The PDK used here is ASAP7 with modified .lib files: the timing, capacitance and power values were changed, while the .lef, .gds and wire RC files are unchanged. All results below are for the modified .lib, and differ from what the original PDK gives.

**src/rtl/mult_unit_pkg.sv**
```systemverilog
// Shared definitions for the sequential shift-and-add multiplier.
// FSM encodings, default operand width and counter-width helper.
package mult_unit_pkg;

    localparam int MULT_WIDTH = 32;

    localparam logic [1:0] ST_IDLE = 2'd0;
    localparam logic [1:0] ST_CALC = 2'd1;
    localparam logic [1:0] ST_FIX  = 2'd2;
    localparam logic [1:0] ST_DONE = 2'd3;

    function automatic int cnt_width(input int w);
        return (w > 1) ? $clog2(w) : 1;
    endfunction

endpackage

```
**src/rtl/mult_unit_add32.sv**
```systemverilog
// WIDTH-bit ripple-carry adder built from a chain of full-adder cells.
// Carry-in is tied low; the carry-out feeds the multiplier's accumulate.
module add_full (
    input  logic x,
    input  logic y,
    input  logic ci,
    output logic s,
    output logic co
);
    assign s  = x ^ y ^ ci;
    assign co = (x & y) | (ci & (x ^ y));
endmodule

module add32 #(
    parameter int WIDTH = 32
) (
    input  logic [WIDTH-1:0] x,
    input  logic [WIDTH-1:0] y,
    output logic [WIDTH-1:0] sum,
    output logic             cout
);
    logic [WIDTH:0] c;

    assign c[0] = 1'b0;
    assign cout = c[WIDTH];

    for (genvar i = 0; i < WIDTH; i++) begin : g_bit
        add_full u_fa (
            .x  (x[i]),
            .y  (y[i]),
            .ci (c[i]),
            .s  (sum[i]),
            .co (c[i+1])
        );
    end
endmodule

```
**src/rtl/mult_unit.sv**
```systemverilog
// Sequential signed/unsigned multiplier for mult/multu: magnitudes are
// multiplied by shift-and-add over WIDTH cycles, then the sign is applied.
module mult_unit
    import mult_unit_pkg::*;
#(
    parameter int WIDTH = MULT_WIDTH
) (
    input  logic             clk,
    input  logic             reset,
    input  logic             start,
    input  logic             is_signed,
    input  logic [WIDTH-1:0] a,
    input  logic [WIDTH-1:0] b,
    output logic             busy,
    output logic             done,
    output logic [WIDTH-1:0] hi,
    output logic [WIDTH-1:0] lo
);
    localparam int               CW    = cnt_width(WIDTH);
    localparam logic [CW-1:0]    LAST  = CW'(WIDTH - 1);
    localparam logic [WIDTH-1:0] ONE_W = WIDTH'(1);
    localparam logic [2*WIDTH-1:0] ONE_P = (2*WIDTH)'(1);

    logic [1:0]         state;
    logic [CW-1:0]      cnt;
    logic [2*WIDTH-1:0] p;
    logic [WIDTH-1:0]   ma;
    logic               neg;

    logic [WIDTH-1:0]   a_mag, b_mag, sum, upper;
    logic               cout, carry, accept;
    logic [2*WIDTH-1:0] res;

    // Magnitudes stay unsigned WIDTH bits, so the most-negative value maps to itself.
    assign a_mag  = (is_signed && a[WIDTH-1]) ? (~a + ONE_W) : a;
    assign b_mag  = (is_signed && b[WIDTH-1]) ? (~b + ONE_W) : b;
    assign accept = start && (state == ST_IDLE || state == ST_DONE);

    add32 #(.WIDTH(WIDTH)) u_add (
        .x    (p[2*WIDTH-1:WIDTH]),
        .y    (ma),
        .sum  (sum),
        .cout (cout)
    );

    assign upper = p[0] ? sum : p[2*WIDTH-1:WIDTH];
    assign carry = p[0] & cout;
    assign res   = neg ? (~p + ONE_P) : p;

    assign busy = (state == ST_CALC) || (state == ST_FIX);
    assign done = (state == ST_DONE);

    always_ff @(posedge clk) begin
        if (reset) begin
            state <= ST_IDLE;
            cnt   <= '0;
            p     <= '0;
            ma    <= '0;
            neg   <= 1'b0;
            hi    <= '0;
            lo    <= '0;
        end else begin
            case (state)
                ST_CALC: begin
                    p   <= {carry, upper, p[WIDTH-1:1]};
                    cnt <= cnt + CW'(1);
                    if (cnt == LAST) state <= ST_FIX;
                end
                ST_FIX: begin
                    {hi, lo} <= res;
                    state    <= ST_DONE;
                end
                default: begin
                    // IDLE and DONE both accept a new request.
                    if (accept) begin
                        ma    <= a_mag;
                        neg   <= is_signed & (a[WIDTH-1] ^ b[WIDTH-1]);
                        p     <= {{WIDTH{1'b0}}, b_mag};
                        cnt   <= '0;
                        state <= ST_CALC;
                    end else begin
                        state <= ST_IDLE;
                    end
                end
            endcase
        end
    end
endmodule

```
**config.mk**
```make
export PLATFORM = asap7
export DESIGN_NAME = mult_unit
export DESIGN_NICKNAME = d
export VERILOG_FILES = /design/src/rtl/mult_unit_pkg.sv /design/src/rtl/mult_unit_add32.sv /design/src/rtl/mult_unit.sv
export SDC_FILE = /design/constraint.sdc
export NUM_CORES = 1
export LEC_CHECK = 0
export BC_NLDM_LIB_FILES = /design/modified/asap7sc7p5t_AO_RVT_FF_nldm_211120.lib /design/modified/asap7sc7p5t_INVBUF_RVT_FF_nldm_220122.lib /design/modified/asap7sc7p5t_OA_RVT_FF_nldm_211120.lib /design/modified/asap7sc7p5t_SIMPLE_RVT_FF_nldm_211120.lib /design/modified/asap7sc7p5t_SEQ_RVT_FF_nldm_220123.lib
export BUFFER_PORTS_ARGS = -buffer_cell BUFx2_ASAP7_75t_R
export CAP_MARGIN = 20
export CORE_MARGIN = 1.5
export CORE_UTILIZATION = 40
export CORNER = BC
export CTS_BUF_LIST = BUFx8_ASAP7_75t_R
export DETAILED_ROUTE_END_ITERATION = 7
export PLACE_DENSITY = 0.62
export SLEW_MARGIN = 20
export SYNTH_ARGS = -nofsm -noshare
export SYNTH_HDL_FRONTEND = slang
export SYNTH_SLANG_ARGS = --single-unit
export TNS_END_PERCENT = 10
```
**constraint.sdc**
```tcl
# times in ps, capacitances in fF
create_clock -name clk -period 635 [get_ports clk]
set_clock_uncertainty 15 [all_clocks]
set_input_delay 127 -clock clk [delete_from_list [all_inputs] [get_ports clk]]
set_output_delay 127 -clock clk [all_outputs]
set_load 1 [all_outputs]
```
**asap7_excerpts/config.mk**
```make
# From asap7/config.mk (excerpt)
# The design's config.mk overrides what is set with ?=.
export DONT_USE_CELLS          = *x1p*_ASAP7* *xp*_ASAP7*
export DONT_USE_CELLS          += SDF* ICG*
export IO_PLACER_H             ?= M4
export IO_PLACER_V             ?= M5
export PLACE_DENSITY ?= 0.60
export MIN_ROUTING_LAYER       ?= M2
export MIN_CLK_ROUTING_LAYER   ?= M4
export MAX_ROUTING_LAYER       ?= M7
```
**asap7_excerpts/tech.lef**
```lef
# From asap7/lef/asap7_tech_1x_201209.lef (excerpt)
LAYER M1
  TYPE ROUTING ;
  DIRECTION VERTICAL ;
  PITCH 0.036 ;
  WIDTH 0.018 ;
END M1
LAYER M2
  TYPE ROUTING ;
  DIRECTION HORIZONTAL ;
  WIDTH 0.018 ;
  PITCH 0.045 0.036 ;
END M2
LAYER M3
  TYPE ROUTING ;
  DIRECTION VERTICAL ;
  PITCH 0.036 ;
  WIDTH 0.018 ;
END M3
LAYER M4
  TYPE ROUTING ;
  DIRECTION HORIZONTAL ;
  PITCH 0.048 ;
  WIDTH 0.024 ;
END M4
LAYER M5
  TYPE ROUTING ;
  DIRECTION VERTICAL ;
  PITCH 0.048 ;
  WIDTH 0.024 ;
END M5
LAYER M6
  TYPE ROUTING ;
  DIRECTION HORIZONTAL ;
  PITCH 0.064 ;
  WIDTH 0.032 ;
END M6
LAYER M7
  TYPE ROUTING ;
  DIRECTION VERTICAL ;
  PITCH 0.064 ;
  WIDTH 0.032 ;
  TYPE ROUTING ;
  DIRECTION VERTICAL ;
END M7
# From asap7/lef/asap7sc7p5t_28_R_1x_220121a.lef (excerpt)
SITE asap7sc7p5t
  CLASS CORE ;
  SIZE 0.054 BY 0.270 ;
END asap7sc7p5t
```
**asap7_excerpts/setRC.tcl**
```tcl
# From asap7/setRC.tcl (excerpt)
# kohm/um and fF/um, for estimates until the routed wires are extracted.
set_layer_rc -layer M2 -resistance 4.62311E-02 -capacitance 1.84542E-01
set_layer_rc -layer M3 -resistance 3.63251E-02 -capacitance 1.53955E-01
set_layer_rc -layer M4 -resistance 2.03083E-02 -capacitance 1.89434E-01
set_layer_rc -layer M5 -resistance 1.93005E-02 -capacitance 1.71593E-01
set_layer_rc -layer M6 -resistance 1.18619E-02 -capacitance 1.76146E-01
set_layer_rc -layer M7 -resistance 1.25311E-02 -capacitance 1.47030E-01
set_wire_rc -signal -resistance 3.23151E-02 -capacitance 1.73323E-01
set_wire_rc -clock -resistance 5.13971E-02 -capacitance 1.44549E-01
```
**asap7_excerpts/modified/cells.lib**
```liberty
/* modified .lib (not the original values) */
/* Excerpt of the modified library that the flow read. Cells: for some kinds of gate, the type with
   the most instances after synthesis (run 1). It also covers part of the worst setup path after
   synthesis (run 1). Some of that path's arcs have their delay table, with only the index points
   near the path's slews and loads. Of an arc's conditions, only those that set its delay on the
   path are kept. Further tables are examples, with their first few index points only. Units and
   nominal conditions, the same in each file, are given once. Other cells, attributes and tables are
   omitted. */
/* /design/modified/asap7sc7p5t_AO_RVT_FF_nldm_211120.lib (modified) */
library (asap7sc7p5t_AO_RVT_FF_nldm_211120) {
  delay_model : table_lookup;
  capacitive_load_unit (1,ff);
  leakage_power_unit : "1pW";
  time_unit : "1ps";
  voltage_unit : "1V";
  nom_voltage : 0.77;
  lu_table_template (delay_template_7x7_x1) {
    variable_1 : input_net_transition;
    variable_2 : total_output_net_capacitance;
  }
  power_lut_template (power_template_7x7_x1) {
    variable_1 : input_transition_time;
    variable_2 : total_output_net_capacitance;
  }
  cell (AO21x1_ASAP7_75t_R) {
    area : 0.08748;
    leakage_power () {
      value : 50.0292;
    }
    pin (Y) {
      direction : output;
      function : "(A1 * A2) + (B)";
      internal_power () {
        related_pin : "B";
        when : "(!A1 * !A2)";
        rise_power (power_template_7x7_x1) {
          index_1 ("5, 10, 20");
          index_2 ("0.72, 1.44, 2.88");
          values ( \
            "0.139511, 0.146074, 0.151766", \
            "0.132812, 0.138212, 0.144104", \
            "0.12889, 0.133785, 0.140007" \
          );
        }
      }
    }
    pin (A1) {
      direction : input;
      capacitance : 0.626208;
    }
    pin (A2) {
      direction : input;
      capacitance : 0.640515;
    }
    pin (B) {
      direction : input;
      capacitance : 0.640808;
    }
  }
  cell (AOI21x1_ASAP7_75t_R) {
    area : 0.11664;
    pin (Y) {
      direction : output;
      function : "(!A1 * !B) + (!A2 * !B)";
      timing () {
        related_pin : "A2";
        timing_sense : negative_unate;
        timing_type : combinational;
        cell_rise (delay_template_7x7_x1) {
          index_1 ("5, 10, 20");
          index_2 ("0.36, 0.72");
          values ( \
            "4.69952, 5.37892", \
            "5.51354, 6.23058", \
            "6.6704, 7.51499" \
          );
        }
      }
    }
    pin (A1) {
      direction : input;
      capacitance : 1.25219;
    }
    pin (A2) {
      direction : input;
      capacitance : 1.10067;
    }
    pin (B) {
      direction : input;
      capacitance : 1.25404;
    }
  }
}
/* /design/modified/asap7sc7p5t_INVBUF_RVT_FF_nldm_220122.lib (modified) */
library (asap7sc7p5t_INVBUF_RVT_FF_nldm_211120) {
  lu_table_template (delay_template_7x7_x1) {
    variable_1 : input_net_transition;
    variable_2 : total_output_net_capacitance;
  }
  cell (BUFx2_ASAP7_75t_R) {
    area : 0.0729;
    leakage_power () {
      value : 64.3642;
    }
    pin (Y) {
      direction : output;
      function : "A";
      timing () {
        related_pin : "A";
        timing_sense : positive_unate;
        timing_type : combinational;
        cell_fall (delay_template_7x7_x1) {
          index_1 ("5, 10");
          index_2 ("2.88, 5.76, 11.52");
          values ( \
            "8.73908, 10.8758, 14.7633", \
            "9.65726, 11.7775, 15.6639" \
          );
        }
      }
    }
    pin (A) {
      direction : input;
      capacitance : 0.484715;
    }
  }
  cell (INVx1_ASAP7_75t_R) {
    area : 0.04374;
    leakage_power () {
      value : 22.8313;
    }
    pin (Y) {
      direction : output;
      function : "!A";
      timing () {
        related_pin : "A";
        timing_sense : negative_unate;
        timing_type : combinational;
        cell_fall (delay_template_7x7_x1) {
          index_1 ("5, 10, 20");
          index_2 ("1.44, 2.88");
          values ( \
            "3.89106, 5.9349", \
            "4.84139, 6.93552", \
            "6.19772, 8.75893" \
          );
        }
      }
    }
    pin (A) {
      direction : input;
      capacitance : 0.587996;
    }
  }
}
/* /design/modified/asap7sc7p5t_OA_RVT_FF_nldm_211120.lib (modified) */
library (asap7sc7p5t_OA_RVT_FF_nldm_211120) {
  lu_table_template (delay_template_7x7_x1) {
    variable_1 : input_net_transition;
    variable_2 : total_output_net_capacitance;
  }
  cell (OA21x2_ASAP7_75t_R) {
    area : 0.10206;
    leakage_power () {
      value : 87.6108;
    }
    pin (Y) {
      direction : output;
      function : "(A1 * B) + (A2 * B)";
      timing () {
        related_pin : "A1";
        timing_sense : positive_unate;
        timing_type : combinational;
        cell_rise (delay_template_7x7_x1) {
          index_1 ("5, 10, 20");
          index_2 ("1.44, 2.88, 5.76");
          values ( \
            "9.31026, 10.8166, 13.397", \
            "10.1802, 11.687, 14.2653", \
            "11.8481, 13.3394, 15.9124" \
          );
        }
      }
    }
    pin (A1) {
      direction : input;
      capacitance : 0.593623;
    }
    pin (A2) {
      direction : input;
      capacitance : 0.62255;
    }
    pin (B) {
      direction : input;
      capacitance : 0.610868;
    }
  }
}
/* /design/modified/asap7sc7p5t_SIMPLE_RVT_FF_nldm_211120.lib (modified) */
library (asap7sc7p5t_SIMPLE_RVT_FF_nldm_250407) {
  lu_table_template (delay_template_7x7) {
    variable_1 : input_net_transition;
    variable_2 : total_output_net_capacitance;
  }
  power_lut_template (power_template_7x7) {
    variable_1 : input_transition_time;
    variable_2 : total_output_net_capacitance;
  }
  cell (AND2x2_ASAP7_75t_R) {
    area : 0.08748;
    cell_leakage_power : 72.1977;
    leakage_power () {
      value : 72.1977;
    }
    pin (Y) {
      direction : output;
      function : "(A * B)";
      timing () {
        related_pin : "A";
        timing_sense : positive_unate;
        timing_type : combinational;
        cell_rise (delay_template_7x7) {
          index_1 ("5, 10, 20");
          index_2 ("1.44, 2.88, 5.76");
          values ( \
            "9.82207, 11.5039, 14.4051", \
            "10.4777, 12.1579, 15.0552", \
            "11.6477, 13.3368, 16.2427" \
          );
        }
      }
    }
    pin (A) {
      direction : input;
      capacitance : 0.542906;
    }
    pin (B) {
      direction : input;
      capacitance : 0.553931;
    }
  }
  cell (FAx1_ASAP7_75t_R) {
    area : 0.20412;
    cell_leakage_power : 119.253;
    leakage_power () {
      value : 119.253;
    }
    pin (CON) {
      direction : output;
      function : "(!A * !B) + (!A * !CI) + (!B * !CI)";
      timing () {
        related_pin : "CI";
        timing_sense : negative_unate;
        timing_type : combinational;
        when : "(!A * B)";
        cell_rise (delay_template_7x7) {
          index_1 ("5, 10, 20");
          index_2 ("0.72, 1.44");
          values ( \
            "8.48912, 10.9349", \
            "9.38713, 11.8487", \
            "11.3286, 13.7792" \
          );
        }
      }
    }
    pin (SN) {
      direction : output;
      function : "(A * B * !CI) + (A * !B * CI) + (!A * B * CI) + (!A * !B * !CI)";
    }
    pin (A) {
      direction : input;
      capacitance : 2.22718;
    }
    pin (B) {
      direction : input;
      capacitance : 2.44376;
    }
    pin (CI) {
      direction : input;
      capacitance : 1.79991;
    }
  }
  cell (NAND2x1_ASAP7_75t_R) {
    area : 0.08748;
    cell_leakage_power : 29.2091;
    leakage_power () {
      value : 29.2091;
    }
    pin (Y) {
      direction : output;
      function : "(!A) + (!B)";
      timing () {
        related_pin : "B";
        timing_sense : negative_unate;
        timing_type : combinational;
        cell_fall (delay_template_7x7) {
          index_1 ("10, 20");
          index_2 ("0.72, 1.44, 2.88");
          values ( \
            "3.54232, 4.5867, 6.30785", \
            "4.29009, 5.67644, 7.87957" \
          );
        }
      }
    }
    pin (A) {
      direction : input;
      capacitance : 0.895553;
    }
    pin (B) {
      direction : input;
      capacitance : 0.896856;
    }
  }
  cell (NOR2x1_ASAP7_75t_R) {
    area : 0.08748;
    cell_leakage_power : 21.5603;
    leakage_power () {
      value : 21.5603;
    }
    pin (Y) {
      direction : output;
      function : "(!A * !B)";
      timing () {
        related_pin : "A";
        timing_sense : negative_unate;
        timing_type : combinational;
        cell_rise (delay_template_7x7) {
          index_1 ("5, 10, 20");
          index_2 ("0.72, 1.44");
          values ( \
            "6.31528, 8.07355", \
            "7.44964, 9.26403", \
            "8.91106, 11.0743" \
          );
        }
      }
    }
    pin (A) {
      direction : input;
      capacitance : 0.980496;
    }
    pin (B) {
      direction : input;
      capacitance : 0.993771;
    }
  }
  cell (OR2x2_ASAP7_75t_R) {
    area : 0.08748;
    pin (Y) {
      direction : output;
      function : "(A) + (B)";
      timing () {
        related_pin : "B";
        timing_sense : positive_unate;
        timing_type : combinational;
        cell_fall (delay_template_7x7) {
          index_1 ("10, 20");
          index_2 ("1.44, 2.88, 5.76");
          values ( \
            "17.8929, 20.369, 24.5096", \
            "20.9523, 23.4146, 27.5647" \
          );
        }
      }
    }
    pin (A) {
      direction : input;
      capacitance : 0.637272;
    }
    pin (B) {
      direction : input;
      capacitance : 0.634967;
    }
  }
  cell (OR3x1_ASAP7_75t_R) {
    area : 0.08748;
    cell_leakage_power : 31.3069;
    leakage_power () {
      value : 31.3069;
    }
    pin (Y) {
      direction : output;
      function : "(A) + (B) + (C)";
    }
    pin (A) {
      direction : input;
      capacitance : 0.725601;
    }
    pin (B) {
      direction : input;
      capacitance : 0.680638;
    }
    pin (C) {
      direction : input;
      capacitance : 0.717357;
    }
  }
  cell (XNOR2x2_ASAP7_75t_R) {
    area : 0.16038;
    cell_leakage_power : 97.25;
    leakage_power () {
      value : 97.25;
    }
    pin (Y) {
      direction : output;
      function : "(A * B) + (!A * !B)";
      timing () {
        related_pin : "A";
        timing_sense : non_unate;
        timing_type : combinational;
        cell_rise (delay_template_7x7) {
          index_1 ("5, 10");
          index_2 ("1.44, 2.88");
          values ( \
            "14.3074, 15.8719", \
            "15.1046, 16.6728" \
          );
        }
      }
      internal_power () {
        related_pin : "B";
        rise_power (power_template_7x7) {
          index_1 ("5, 10, 20");
          index_2 ("1.44, 2.88, 5.76");
          values ( \
            "1.65283, 1.67891, 1.70105", \
            "1.63704, 1.66156, 1.68505", \
            "1.62746, 1.65248, 1.67619" \
          );
        }
      }
    }
    pin (A) {
      direction : input;
      capacitance : 1.10388;
    }
    pin (B) {
      direction : input;
      capacitance : 1.03463;
    }
  }
}
/* /design/modified/asap7sc7p5t_SEQ_RVT_FF_nldm_220123.lib (modified) */
library (asap7sc7p5t_SEQ_RVT_FF_nldm_220123) {
  lu_table_template (delay_template_7x7) {
    variable_1 : input_net_transition;
    variable_2 : total_output_net_capacitance;
  }
  power_lut_template (passive_power_template_7x1) {
    variable_1 : input_transition_time;
  }
  cell (DFFHQNx1_ASAP7_75t_R) {
    area : 0.2916;
    leakage_power () {
      value : 120.558;
    }
    pin (QN) {
      direction : output;
      function : "IQN";
      timing () {
        related_pin : "CLK";
        timing_sense : non_unate;
        timing_type : rising_edge;
        cell_fall (delay_template_7x7) {
          index_1 ("5, 10");
          index_2 ("0.72, 1.44");
          values ( \
            "25.4546, 28.2733", \
            "26.6593, 29.4805" \
          );
        }
      }
    }
    pin (CLK) {
      direction : input;
      capacitance : 0.480249;
      internal_power () {
        when : "(!D * !QN)";
        fall_power (passive_power_template_7x1) {
          index_1 ("5, 10, 20");
          values ( \
            "0.773734, 0.767489, 0.76193" \
          );
        }
      }
    }
    pin (D) {
      direction : input;
      capacitance : 0.571642;
    }
    ff (IQN,IQNN) {
      clocked_on : "CLK";
      next_state : "!D";
    }
  }
}
```
(results with the modified .lib)
Yosys cells after proc, flatten, opt, wreduce, memory -nomap -nowiden
Cells that the tools add are included.
Widths: inputs -> output; s select.
{ "classes": {"addsub": 4, "eq_ne": 5, "muxes": 11, "n_bitwise": 165, "n_reduce_logical": 10} }
{ "op_table": {"columns": ["operator", "n"], "rows": [
  ["$mux 64", 2],
  ["$pmux 64 s2", 1],
  ["$mux 32", 3],
  ["$and 1x1->1", 65],
  ["$add 32x1->32 const B", 2],
  ["$add 64x1->64 const B", 1],
  ["$not 32->32", 2],
  ["$not 64->64", 1],
  ["$xor 1x1->1", 64],
  ["$or 1x1->1", 31],
  ["$pmux 5 s2", 1],
  ["$add 5x1->5 const B", 1],
  ["$eq 5x5->1 const B", 1],
  ["$mux 5", 1],
  ["$eq 2x2->1 const B", 2],
  ["$pmux 2 s2", 1],
  ["$reduce_and 2->1", 2],
  ["$logic_and 1x1->1", 3],
  ["$eq 2x1->1 const B", 1],
  ["$logic_not 2->1", 1],
  ["$logic_or 1x1->1", 2],
  ["$mux 2", 1],
  ["$ne 2x1->1 const B", 1],
  ["$not 1->1", 2],
  ["other kinds (3)", 3]
]} }
{ "totals": {"regBits": 168, "elab_cells": 202} }

Longest topological paths before layout
Gate-level depths: netlist (run 1).
{ "depth": {"word_depth": 65, "ltp_mapped": 66} }

Modules after synthesis
From an unflattened synthesis (run 1), not the netlist that was laid out.
{ "hier_totals": {"hier_cells": 1469, "hier_area_um2": 174.712} }
{ "by_module_without_submodules": {"columns": ["module", "n_inst", "cells_per_inst", "area_per_inst_um2", "seq_area_each_um2"], "rows": [
  ["mult_unit", 1, 1372, 163.471, 48.989],
  ["add_full", 32, 3, 0.350, 0.000],
  ["add32", 1, 1, 0.044, 0.000]
]} }

Worst setup path after synthesis (run 1)
No wires, ideal clock.
{ "synth_path": {"path_type": "flip-flop to flip-flop", "start": "register p[32]", "end": "register p[62]", "setup_time_ps": 12.1, "arrival_time_ps": 537.3, "required_ps": 607.9, "setup_slack_ps": 70.7, "path_stages_with_launch": 67, "path_buffers": 1, "period_less_slack_ps": 564.3, "cell_sequence": "DFFHQNx1 > BUFx2 > OR2x2 > FAx1 > INVx1 > FAx1 > INVx1 > FAx1 > INVx1 > FAx1 > INVx1 > FAx1 > INVx1 > FAx1 > INVx1 > FAx1 > INVx1 > FAx1 > [31 not listed] > FAx1 > INVx1 > FAx1 > INVx1 > FAx1 > INVx1 > FAx1 > INVx1 > FAx1 > INVx1 > FAx1 > INVx1 > FAx1 > INVx1 > FAx1 > NAND2x1 > AO21x1 > AOI21x1"} }
{ "synth_between": {"elab_chain_len": 64} }
{ "synth_rtl": {"columns": ["item", "line_no", "text"], "rows": [
  ["start, declared", "mult_unit.sv:26", "logic [2*WIDTH-1:0] p;"],
  ["start signal, assigned", "mult_unit.sv:65", "p <= {carry, upper, p[WIDTH-1:1]};"],
  ["start signal, assigned", "mult_unit.sv:78", "p <= {{WIDTH{1'b0}}, b_mag};"],
  ["$and 1x1->1 (2 in a row)", "mult_unit_add32.sv:11", "assign co = (x & y) | (ci & (x ^ y));"],
  ["$or 1x1->1", "mult_unit_add32.sv:11", null],
  ["$and 1x1->1", "mult_unit_add32.sv:11", null],
  ["$or 1x1->1", "mult_unit_add32.sv:11", null],
  ["$and 1x1->1", "mult_unit_add32.sv:11", null],
  ["$or 1x1->1", "mult_unit_add32.sv:11", null],
  ["$and 1x1->1", "mult_unit_add32.sv:11", null],
  ["$or 1x1->1", "mult_unit_add32.sv:11", null],
  ["[47 not listed]", null, null],
  ["$or 1x1->1", "mult_unit_add32.sv:11", null],
  ["$and 1x1->1", "mult_unit_add32.sv:11", null],
  ["$or 1x1->1", "mult_unit_add32.sv:11", null],
  ["$and 1x1->1", "mult_unit_add32.sv:11", null],
  ["$or 1x1->1", "mult_unit_add32.sv:11", null],
  ["$xor 1x1->1", "mult_unit_add32.sv:10", "assign s = x ^ y ^ ci;"],
  ["$mux 32", "mult_unit.sv:46", "assign upper = p[0] ? sum : p[2*WIDTH-1:WIDTH];"],
  ["$pmux 64 s2", "mult_unit.sv:63", "case (state)"]
]} }
Every way passes these cells.
A chain may end at the register's enable or synchronous reset.

Worst setup path in the final report (run 1)
{ "layout_path": {"start": "register ma[0]", "end": "register p[62]"} }
{ "layout_between": {"elab_chain_len": 64} }
{ "layout_rtl": {"columns": ["item", "line_no", "text"], "rows": [
  ["start, declared", "mult_unit.sv:27", "logic [WIDTH-1:0] ma;"],
  ["start signal, assigned", "mult_unit.sv:76", "ma <= a_mag;"],
  ["$and 1x1->1 (2 in a row)", "mult_unit_add32.sv:11", null],
  ["$or 1x1->1", "mult_unit_add32.sv:11", null],
  ["$and 1x1->1", "mult_unit_add32.sv:11", null],
  ["$or 1x1->1", "mult_unit_add32.sv:11", null],
  ["$and 1x1->1", "mult_unit_add32.sv:11", null],
  ["$or 1x1->1", "mult_unit_add32.sv:11", null],
  ["$and 1x1->1", "mult_unit_add32.sv:11", null],
  ["$or 1x1->1", "mult_unit_add32.sv:11", null],
  ["[47 not listed]", null, null],
  ["$or 1x1->1", "mult_unit_add32.sv:11", null],
  ["$and 1x1->1", "mult_unit_add32.sv:11", null],
  ["$or 1x1->1", "mult_unit_add32.sv:11", null],
  ["$and 1x1->1", "mult_unit_add32.sv:11", null],
  ["$or 1x1->1", "mult_unit_add32.sv:11", null],
  ["$xor 1x1->1", "mult_unit_add32.sv:10", null],
  ["$mux 32", "mult_unit.sv:46", null],
  ["$pmux 64 s2", "mult_unit.sv:63", null]
]} }
Every way passes these cells.

Use of the excerpt's cells after synthesis (run 1)
{ "synth_cell_usage": {"columns": ["lib_cell", "n", "area_um2"], "rows": [
  ["DFFHQNx1", 168, 48.989],
  ["AO21x1", 130, 11.372],
  ["BUFx2", 118, 8.602],
  ["INVx1", 117, 5.118],
  ["OR3x1", 82, 7.173],
  ["XNOR2x2", 79, 12.670],
  ["NAND2x1", 76, 6.648],
  ["OA21x2", 74, 7.552],
  ["AOI21x1", 54, 6.299],
  ["AND2x2", 49, 4.287],
  ["OR2x2", 37, 3.237],
  ["FAx1", 31, 6.328],
  ["NOR2x1", 15, 1.312],
  ["types not in the excerpt (19)", 270, 32.849],
  ["total", 1300, 162.436]
]} }

Worst setup path after synthesis (run 1), arc by arc
No wires, ideal clock.
{ "synth_launch": {"path_type": "flip-flop to flip-flop", "launch_clk_at_ps": 0.0} }
{ "synth_path_arcs": {"columns": ["lib_cell", "pins", "edge_in_out", "in_slew_ps", "fanout", "load_cap_fF", "cell_delay_ps"], "rows": [
  ["DFFHQNx1", "CLK->QN", "rise->fall", 0.0, 1, 0.48, 23.3],
  ["BUFx2", "A->Y", "fall->fall", 9.0, 9, 6.49, 12.1],
  ["OR2x2", "B->Y", "fall->fall", 10.7, 1, 1.80, 18.7],
  ["FAx1", "CI->CON", "fall->rise", 9.1, 1, 0.59, 8.8],
  ["INVx1", "A->Y", "rise->fall", 16.5, 1, 1.80, 6.3],
  ["FAx1", "CI->CON", "fall->rise", 7.8, 1, 0.59, 8.5],
  ["INVx1", "A->Y", "rise->fall", 15.8, 1, 1.80, 6.2],
  ["FAx1", "CI->CON", "fall->rise", 7.7, 1, 0.59, 8.5],
  ["INVx1", "A->Y", "rise->fall", 15.8, 1, 1.80, 6.2],
  ["FAx1", "CI->CON", "fall->rise", 7.7, 1, 0.59, 8.5],
  ["INVx1", "A->Y", "rise->fall", 17.0, 1, 1.80, 6.4],
  ["FAx1", "CI->CON", "fall->rise", 7.9, 1, 0.59, 8.6],
  ["[43 not listed]", null, null, null, null, null, null],
  ["FAx1", "CI->CON", "fall->rise", 7.8, 1, 0.59, 8.5],
  ["INVx1", "A->Y", "rise->fall", 15.8, 1, 1.80, 6.2],
  ["FAx1", "CI->CON", "fall->rise", 7.7, 1, 0.59, 8.5],
  ["INVx1", "A->Y", "rise->fall", 17.0, 1, 1.80, 6.4],
  ["FAx1", "CI->CON", "fall->rise", 7.9, 1, 0.59, 8.6],
  ["INVx1", "A->Y", "rise->fall", 16.7, 1, 1.80, 6.4],
  ["FAx1", "CI->CON", "fall->rise", 7.8, 1, 0.59, 8.5],
  ["INVx1", "A->Y", "rise->fall", 16.5, 1, 1.80, 6.3],
  ["FAx1", "CI->SN", "fall->rise", 7.8, 1, 0.90, 17.8],
  ["NAND2x1", "B->Y", "rise->fall", 18.5, 1, 0.64, 4.0],
  ["AO21x1", "A2->Y", "fall->fall", 5.0, 1, 1.10, 10.4],
  ["AOI21x1", "A2->Y", "fall->rise", 6.4, 1, 0.57, 5.3]
]} }
{ "synth_capture": {"arrival_time_ps": 537.3, "required_ps": 607.9, "setup_slack_ps": 70.7} }

(results with the modified .lib)
==> results.md, run 1 <==
- Status: finished, final reports clean
- DR iter-0 viols: 240
- Synthesized instance count: 1300
- R2r setup slk: 47 ps
- Avg WL per Cell: 2.505 µm
- Final Cell Area: 173.7 µm²
- Number of global-route vias before repair: 10130
- Total CTS buffers: 17
- CP startpoint kind: register
- Die H: 23.15 µm
- Via count: 11470
- First-pass GRT wire length: 5747 µm
- Root Buffer: BUFx8
- GRT Resource Usage Total: 8.332%
- Post-CTS Resized: 0
- Worst path most repeated cell: FAx1
- Slowest-stage cell, CP: DFFHQNx1
- Critical path required time: 637 ps
- Worst path max stage delay: 32 ps
- Antenna-violating nets left: 0
- Pin slew with the least headroom to its limit: 169.7 ps
- Filler Cell Count: 2064
- YS warnings: 1
- Final setup vio count: 0
- Dominant cell by count in the synthesized netlist: DFFHQNx1
- Final worst-path cycle share: 92.66%
- Sinks on Clock Net: 168
- HP Class: register to register
- N_diodes: 0
- First-pass iteration count of the detailed router: 4
- Max VDD drop: 3131 µV
- Area contributors post-synth: DFFHQNx1, XNOR2x2, AO21x1
- Clock latency on the worst-skew pair: 27 ps
- Post-synthesis cell type count: 32
- CTS H-tree depth: 4
- Fmax achieved: 1699 MHz
- Fraction of layout cells with a size suffix above 1: 36.31%
- Pin count of the biggest net entering global routing: 74
- Dpl hpwl: 2787 µm
- Hold Vio Cnt, Final: 0
- Clock-pin slew on the worst setup and hold paths: 11 ps
- Clock period minus worst slack: 588.4 ps
- Sequential cell area fraction in the yosys report: 30.16%
- Row cnt: 74
- Placed Cells: 1471
- Pleak: 79.93 nW
- Top cell type's share of synthesized area: 30.16%
- Via/cell ratio: 7.630
- CP arrival: 590 ps
- Die Wd: 23.15 µm
- Total setup buffers inserted after CTS: 0
- Worst-path maximum fanout: 3
- CTS tree: done
- Post-synth top cells: DFFHQNx1, AO21x1, BUFx2, INVx1, OR3x1
- Layout Nets: 1441
- Asr flop ratio synth: 0%
- Port bufs: 133
- Place WS: 44.40 ps
- Cell Area, Placed: 169.0 µm²
- Global placer's final weighted congestion: 0.5662
- Initial cell density of the core: 40.47%
- Routed wl M3: 1593 µm
- Congestion Overflow GR: 0
- Synthesized cell area: 162.4 µm²
- Syn Area/Cell: 0.1250 µm²
- Core area: 401.4 µm²
- Seq cells post-synth: 168
- RSZ-0062 raised after global routing: false
- IO Pins: 134
- Crit. End Element: register
- Critical path class: register to register
- Final worst slack: 46.58 ps
- Max Root-Sink Buffers: 2
- Maxcap violations: 0
- M4 WL: 294 µm
- Post-route DRC: 0
- Overall power: 0.001798 W
- Area Growth Syn to Fin: 6.920%
- Post-synth top area cell: DFFHQNx1
- CTS Hold Bufs: 0
- M2 wire length: 1813 µm
- DIE AREA: 536.0 µm²
- Final Max Tran Viols: 0
- Non-filler cells, final: 1503
- Setup_tns: 0 ps
- Final wirelength: 3765 µm
- Slew HR: 46.96%
- Syn nets: 1399
- Power per Cell Area: 10350 mW/mm²
- Most common flop cell mapped by yosys: DFFHQNx1
## metal layers
metal  vias up  part of all wire [%]  track usage [%]
M1        4471                     -                -
M2        6370                    48            22.83
M3         554                    42            14.18
M4          73                   7.8            2.445
M5           0                   1.7            1.463
M6           0                     0                0
M7           -                     0                0
## cell usage in the layout (no fill, tap or decap), drive strengths merged, types with 31 or more instances in the layout
cell	Yosys	routed
AOI21	54	54
XNOR2	79	79
DFFHQN	168	168
AND4	40	40
OAI22	52	52
INV	118	130
AND3	41	41
AND2	49	49
FA	31	31
OR2	37	37
OR3	82	82
AO21	130	130
OA211	40	40
OA21	74	74
NAND2	76	76
BUF	119	161
## kinds of logic after synthesis
group / count (synthesis) / share of synthesized area [%]
AOI/OAI and AO/OA: 384 / 25.88
xor gates and xnor gates: 108 / 10.66
adders and majority gates: 31 / 3.896
buffers and inverters: 237 / 8.536
DFF: 168 / 30.16
and+or+nand+nor: 372 / 20.87
## power breakdown
part / switching, W / total [W] / internal, W
clock network: 0.000155 / 0.000361 / 0.000207
registers: 0.0000968 / 0.000656 / 0.000560
logic: 0.000343 / 0.000780 / 0.000437
## per-stage QoR
stage / util [%] / hold slack [ps]
4_1_cts: 43.27 / 10.58
3_5_place_dp: 42.10 / 10.42
3_3_place_gp: 41.95 / 10.22
5_1_grt: 43.27 / 10.88
2_1_floorplan: - / 9.484
6_report: 43.27 / 10.55
## worst max-delay path: cells and delay by family (launching register included)
kind	cells	cell delay (ps)
AOI/OAI and AO/OA	2	17
adders and majority gates	31	286
buffers and inverters	30	198
DFF	1	32
and+or+nand+nor	2	25
## cell type report
cell class / instances / area (µm²) / share of cell area (%)
Multi-Input combinational cell: 895 / 99.58 / 57.34
Sequential cell: 168 / 48.99 / 28.21
Timing Repair Buffer: 142 / 10.89 / 6.271
Inverter: 118 / 5.176 / 2.980
Tap cell: 148 / 4.316 / 2.485
Clock buffer: 19 / 3.324 / 1.914
Clock inverter: 13 / 1.400 / 0.8059
## flip-flops by register name, summed over array words and instances, names as in the netlist
register,count
ma,32
lo,32
neg,1
state,2
p,64
hi,32
cnt,5
## worst paths after layout
path | start | end | cells after the start
worst max-delay path | ma[0]$_SDFFE_PP0P_ | p[62]$_SDFFE_PP0P_ | 65
worst min-delay path | hi[2]$_SDFFE_PP0P_ | hi[2]$_SDFFE_PP0P_ | 1
worst max register to register | ma[0]$_SDFFE_PP0P_ | p[62]$_SDFFE_PP0P_ | 65
worst min register to register | hi[2]$_SDFFE_PP0P_ | hi[2]$_SDFFE_PP0P_ | 1
No activity file was read; power rests on OpenSTA's default activity.
==> run 2: changes to the inputs <==
Settings changed: CTS_BUF_LIST BUFx8_ASAP7_75t_R to BUFx4_ASAP7_75t_R BUFx8_ASAP7_75t_R.
(results with the modified .lib)
==> results.md, run 2 (same netlist as run 1, synthesis figures left out) <==
- Status: finished, final reports clean
- Biggest register: p
- Placed Cells: 1471 (unchanged)
- DR iter-0 viols: 256 (+6.7%)
- Die Wd: 23.15 µm (unchanged)
- N_diodes: 0 (unchanged)
- CTS tree: done
- Core area: 401.4 µm² (unchanged)
- Part of the power in registers: 36.5% (about the same)
- Max Used Layer: M5
- RR Startpoint: ma[0]$_SDFFE_PP0P_
- CTS H-tree depth: 4 (unchanged)
- Non-filler cells, final: 1503 (unchanged)
- Dpl hpwl: 2787 µm (unchanged)
- Pin count of the biggest net entering global routing: 74 (unchanged)
- Worst path max stage delay: 32 ps (about the same)
- Max VDD drop: 3125 µV (-0.19%)
- Critical path class: register to register
- Clock-pin slew on the worst setup and hold paths: 10 ps (about the same)
- Clock latency on the worst-skew pair: 31 ps (+4 ps)
- CTS Hold Bufs: 0 (unchanged)
- Die H: 23.15 µm (unchanged)
- Fraction of layout cells with a size suffix above 1: 36.38% (+0.074 points)
- Avg WL per Cell: 2.509 µm (+0.16%)
- IO Pins: 134 (unchanged)
- First-pass GRT wire length: 5748 µm (about the same)
- Hold Vio Cnt, Final: 0 (unchanged)
- Internal power: 0.001202 W (-0.10%)
- Worst path most repeated cell: FAx1
- Post-CTS Resized: 0 (unchanged)
- HP Class: register to register
- Routed wl M3: 1601 µm (+0.50%)
- Clock period minus worst slack: 588.8 ps (+0.3440 ps)
- Pleak: 79.91 nW (about the same)
- Via count: 11530 (+0.54%)
- Congestion Overflow GR: 0 (unchanged)
- Final wirelength: 3771 µm (+0.16%)
- Setup_tns: 0 ps (unchanged)
- Row cnt: 74 (unchanged)
- Global placer's final weighted congestion: 0.5662 (unchanged)
- Total setup buffers inserted after CTS: 0 (unchanged)
- Layout Nets: 1441 (unchanged)
- Post-route DRC: 0 (unchanged)
- Maxcap violations: 0 (unchanged)
- Via/cell ratio: 7.671 (+0.54%)
- R2r setup slk: 46 ps (about the same)
- Worst setup path startpoint: ma[0]$_SDFFE_PP0P_
- CP arrival: 595 ps (+5 ps)
- Critical path required time: 641 ps (+4 ps)
- Number of global-route vias before repair: 10140 (+0.039%)
- Area Growth Syn to Fin: 6.911% (about the same)
- Slew HR: 45.33% (-1.6 points)
- Gate power share: 43.4% (about the same)
- Commonest non-fill, non-tap cells in the layout: DFFHQNx1, BUFx2, AO21x1
- Final worst-path cycle share: 92.72% (about the same)
- Hold wc startpoint: hi[2]$_SDFFE_PP0P_
- Power per Cell Area: 10350 mW/mm² (about the same)
- Final Max Tran Viols: 0 (unchanged)
- Commonest non-fill, non-tap cell in the layout: DFFHQNx1
- Slowest-stage cell, CP: DFFHQNx1
- Crit. End Element: register
- RSZ-0062 raised after global routing: false
- Antenna-violating nets left: 0 (unchanged)
- CP startpoint kind: register
- First-pass iteration count of the detailed router: 4 (unchanged)
- Sinks on Clock Net: 168 (unchanged)
- Final setup vio count: 0 (unchanged)
- Total CTS buffers: 17 (unchanged)
- Port bufs: 133 (unchanged)
- Pin slew with the least headroom to its limit: 175.0 ps (+5.223 ps)
- DIE AREA: 536.0 µm² (unchanged)
- Max Root-Sink Buffers: 2 (unchanged)
- M4 WL: 284 µm (-3.4%)
- Root Buffer: BUFx4
- Fmax achieved: 1698 MHz (about the same)
- GRT Resource Usage Total: 8.331% (about the same)
- Max reg flops: 64 (unchanged)
- Sw Pwr: 0.0005951 W (about the same)
- Sw Share: 33.11% (+0.035 points)
- Clock network power share: 20.0% (about the same)
- M2 wire length: 1821 µm (+0.44%)
- Worst-path maximum fanout: 3 (unchanged)
- Initial cell density of the core: 40.47% (unchanged)
[run 2: cell types whose count changed in the layout (fill, tap and decap cells not counted), sizes merged]
cell / previous run / this run
BUF: 161 / 162
INV: 130 / 129
[run 2: per-layer routing]
metal / vias to the layer above / track usage, %
M7: - / 0
M6: 0 / 0
M5: 0 / 1.463
M4: 79 / 2.445
M3: 534 / 14.18
M2: 6446 / 22.83
M1: 4471 / -
[run 2: final cells by class]
cell class | instances | area, µm²
clock buffer | 20 | 3.353
clock inverter | 12 | 1.356
fill | 2065 | 227.7
inverter | 118 | 5.176
multi-input combinational | 895 | 99.58
sequential | 168 | 48.99
tap | 148 | 4.316
timing repair buffer | 142 | 10.89
[run 2: per-stage QoR]
stage                     area (µm²)  total power, W  hold slack, ps  util (%)  setup slack, ps
after floorplan                162.4        0.001367           9.484         -            70.66
after global placement         168.4        0.001438           10.22     41.95            49.05
after detailed placement       169.0        0.001447           10.42     42.10            44.40
after CTS                      173.7        0.001801           10.58     43.27            43.37
after global routing           173.7        0.001847           10.87     43.27            11.28
final                          173.7        0.001797           10.54     43.27            46.23
[run 2: worst max-delay path: cells and delay by family, from the launching register on]
kind / cells / cell delay, ps
AO/OA/AOI/OAI: 2 / 17
adder cells (fa/ha/maj): 31 / 286
buffers and inverters: 30 / 198
flip-flops: 1 / 32
AND/OR/NAND/NOR: 2 / 25
[run 2: power by group through the flow]
stage	logic, W	registers, W	clock network (W)
after floorplan	0.000752	0.000615	0
after global placement	0.000772	0.000666	0
after detailed placement	0.000780	0.000666	0
after CTS	0.000782	0.000657	0.000363
after global routing	0.000811	0.000661	0.000375
final	0.000781	0.000657	0.000360
[run 2: final timing paths]
| check | to | depth (start not counted) |
|---|---|---|
| setup / recovery | p[62]$_SDFFE_PP0P_ | 65 |
| hold / removal | hi[2]$_SDFFE_PP0P_ | 1 |
| setup reg to reg | p[62]$_SDFFE_PP0P_ | 65 |
| hold reg to reg | hi[2]$_SDFFE_PP0P_ | 1 |
==> run 3: changes to the inputs <==
Settings changed: CORE_ASPECT_RATIO set to 0.7.
(results with the modified .lib)
==> results.md, run 3 (same netlist as run 1, synthesis figures left out) <==
- Status: finished, final reports clean
- Commonest non-fill, non-tap cell in the layout: DFFHQNx1
- Fmax achieved: 1699 MHz (about the same)
- Total setup buffers inserted after CTS: 0 (unchanged)
- Setup_tns: 0 ps (unchanged)
- Clock latency on the worst-skew pair: 27 ps (-4 ps)
- Worst Path Buf+Inv: 30 (unchanged)
- Die Wd: 27.09 µm (+17%)
- CTS H-tree depth: 4 (unchanged)
- First-pass GRT wire length: 5720 µm (-0.49%)
- CP startpoint kind: register
- Dpl hpwl: 2838 µm (+1.8%)
- Final worst-path cycle share: 92.68% (about the same)
- CTS tree: done
- Die H: 19.86 µm (-14%)
- Worst path most repeated cell: FAx1
- Slew HR: 46.12% (+0.80 points)
- GRT Resource Usage Total: 8.342% (+0.011 points)
- DIE AREA: 537.9 µm² (+0.36%)
- Slowest-stage cell, CP: DFFHQNx1
- Sw Share: 33.10% (about the same)
- RSZ-0062 raised after global routing: false
- Crit-path leading delay family: adder cells
- Part of the power in registers: 36.6% (about the same)
- Critical path class: register to register
- Pin slew with the least headroom to its limit: 172.4 ps (-2.555 ps)
- Layout Nets: 1441 (unchanged)
- Hold_ws: 10.29 ps (-0.2445 ps)
- Post-CTS Resized: 0 (unchanged)
- Maxcap violations: 0 (unchanged)
- Critical path required time: 636 ps (-5 ps)
- Number of global-route vias before repair: 10100 (-0.34%)
- Gate power share: 43.5% (about the same)
- Avg WL per Cell: 2.547 µm (+1.5%)
- Clock-pin slew on the worst setup and hold paths: 8 ps (-2 ps)
- IO Pins: 134 (unchanged)
- Sw Pwr: 0.0005956 W (about the same)
- First-pass iteration count of the detailed router: 4 (unchanged)
- Post-route DRC: 0 (unchanged)
- Internal power: 0.001203 W (+0.11%)
- Commonest non-fill, non-tap cells in the layout: DFFHQNx1, BUFx2, AO21x1
- DR iter-0 viols: 265 (+3.5%)
- Root Buffer: BUFx8
- Row cnt: 62 (-16%)
- Global placer's final weighted congestion: 0.5713 (+0.90%)
- Via count: 11650 (+1.0%)
- Port bufs: 133 (unchanged)
- Core area: 402.3 µm² (+0.23%)
- Via/cell ratio: 7.874 (+2.6%)
- CP arrival: 590 ps (-5 ps)
- Max Root-Sink Buffers: 2 (unchanged)
- Worst-path maximum fanout: 3 (unchanged)
- CTS Hold Bufs: 0 (unchanged)
- Fraction of layout cells with a size suffix above 1: 36.38% (unchanged)
- Clock network power share: 19.9% (about the same)
- Antenna-violating nets left: 0 (unchanged)
- Reg area: 48.99 µm² (unchanged)
- Power per Cell Area: 10400 mW/mm² (+0.47%)
- Total CTS buffers: 17 (unchanged)
- HP Class: register to register
- Final wirelength: 3767 µm (-0.11%)
- N_diodes: 0 (unchanged)
- Max reg flops: 64 (unchanged)
- Congestion Overflow GR: 0 (unchanged)
- Initial cell density of the core: 40.38% (-0.091 points)
- Sinks on Clock Net: 168 (unchanged)
- Pleak: 79.96 nW (about the same)
- Pin count of the biggest net entering global routing: 74 (unchanged)
- Biggest register: p
- Area of the multi-input gates: 99.58 µm² (unchanged)
- Clock period minus worst slack: 588.5 ps (-0.2748 ps)
- Worst path max stage delay: 32 ps (about the same)
- Crit. End Element: register
- Area Growth Syn to Fin: 6.516%
- Max VDD drop: 3390 µV (+8.5%)
- Hold Vio Cnt, Final: 0 (unchanged)
- Filler Cell Count: 2041 (-1.2%)
- Final Max Tran Viols: 0 (unchanged)
- Final setup vio count: 0 (unchanged)
-- run 3: cell count changes in the layout (fill, tap and decap cells not counted), sizes merged --
cell,change
INV,+1
BUF,-1
-- run 3: per-stage QoR --
stage	area [µm²]	std cells	util, %	setup slack (ps)	total power [W]
after floorplan	162.4	1300	-	70.66	0.001367
after global placement	167.7	1445	41.68	49.46	0.001438
after detailed placement	168.3	1447	41.84	44.05	0.001448
after CTS	173.0	1479	43.01	41.32	0.001801
after global routing	173.0	1479	43.01	13.31	0.001847
final	173.0	1479	43.01	46.51	0.001799
-- run 3: final cells by class --
class	count	share of cell area, %
Tap cell	124	2.090
Inverter	118	2.991
Clock inverter	13	0.8005
Multi-Input combinational cell	895	57.55
Sequential cell	168	28.31
Clock buffer	19	1.921
Timing Repair Buffer	142	6.328
-- run 3: final timing paths --
path / start / to / slack [ps] / cells past startpoint
max: ma[0]$_SDFFE_PP0P_ / p[62]$_SDFFE_PP0P_ / 47 / 65
min reg2reg: hi[23]$_SDFFE_PP0P_ / hi[23]$_SDFFE_PP0P_ / 10 / 1
max reg2reg: ma[0]$_SDFFE_PP0P_ / p[62]$_SDFFE_PP0P_ / 47 / 65
min: hi[23]$_SDFFE_PP0P_ / hi[23]$_SDFFE_PP0P_ / 10 / 1
-- run 3: worst reg2reg max path, delay by kind of cell (launching register included) --
family / cells / stage delay [ps]
AOI/OAI and AO/OA: 2 / 17
DFF: 1 / 32
and+or+nand+nor: 2 / 25
adders and majority gates: 31 / 290
buffers and inverters: 30 / 200
-- run 3: power groups by stage --
stage / clock (W) / combinational (W) / sequential (W)
2_1_floorplan: 0 / 0.000752 / 0.000615
3_3_place_gp: 0 / 0.000771 / 0.000668
3_5_place_dp: 0 / 0.000780 / 0.000668
4_1_cts: 0.000361 / 0.000782 / 0.000658
5_1_grt: 0.000371 / 0.000813 / 0.000663
6_report: 0.000358 / 0.000782 / 0.000659
-- run 3: routing by layer --
| metal | global-route usage [%] | wire length, µm | vias up |
|---|---|---|---|
| M1 | - | - | 4471 |
| M2 | 23.81 | 1856 | 6460 |
| M3 | 12.83 | 1445 | 607 |
| M4 | 2.356 | 324 | 106 |
| M5 | 2.160 | 140 | 2 |
| M6 | 0 | 0 | 0 |
| M7 | 0 | 0 | - |
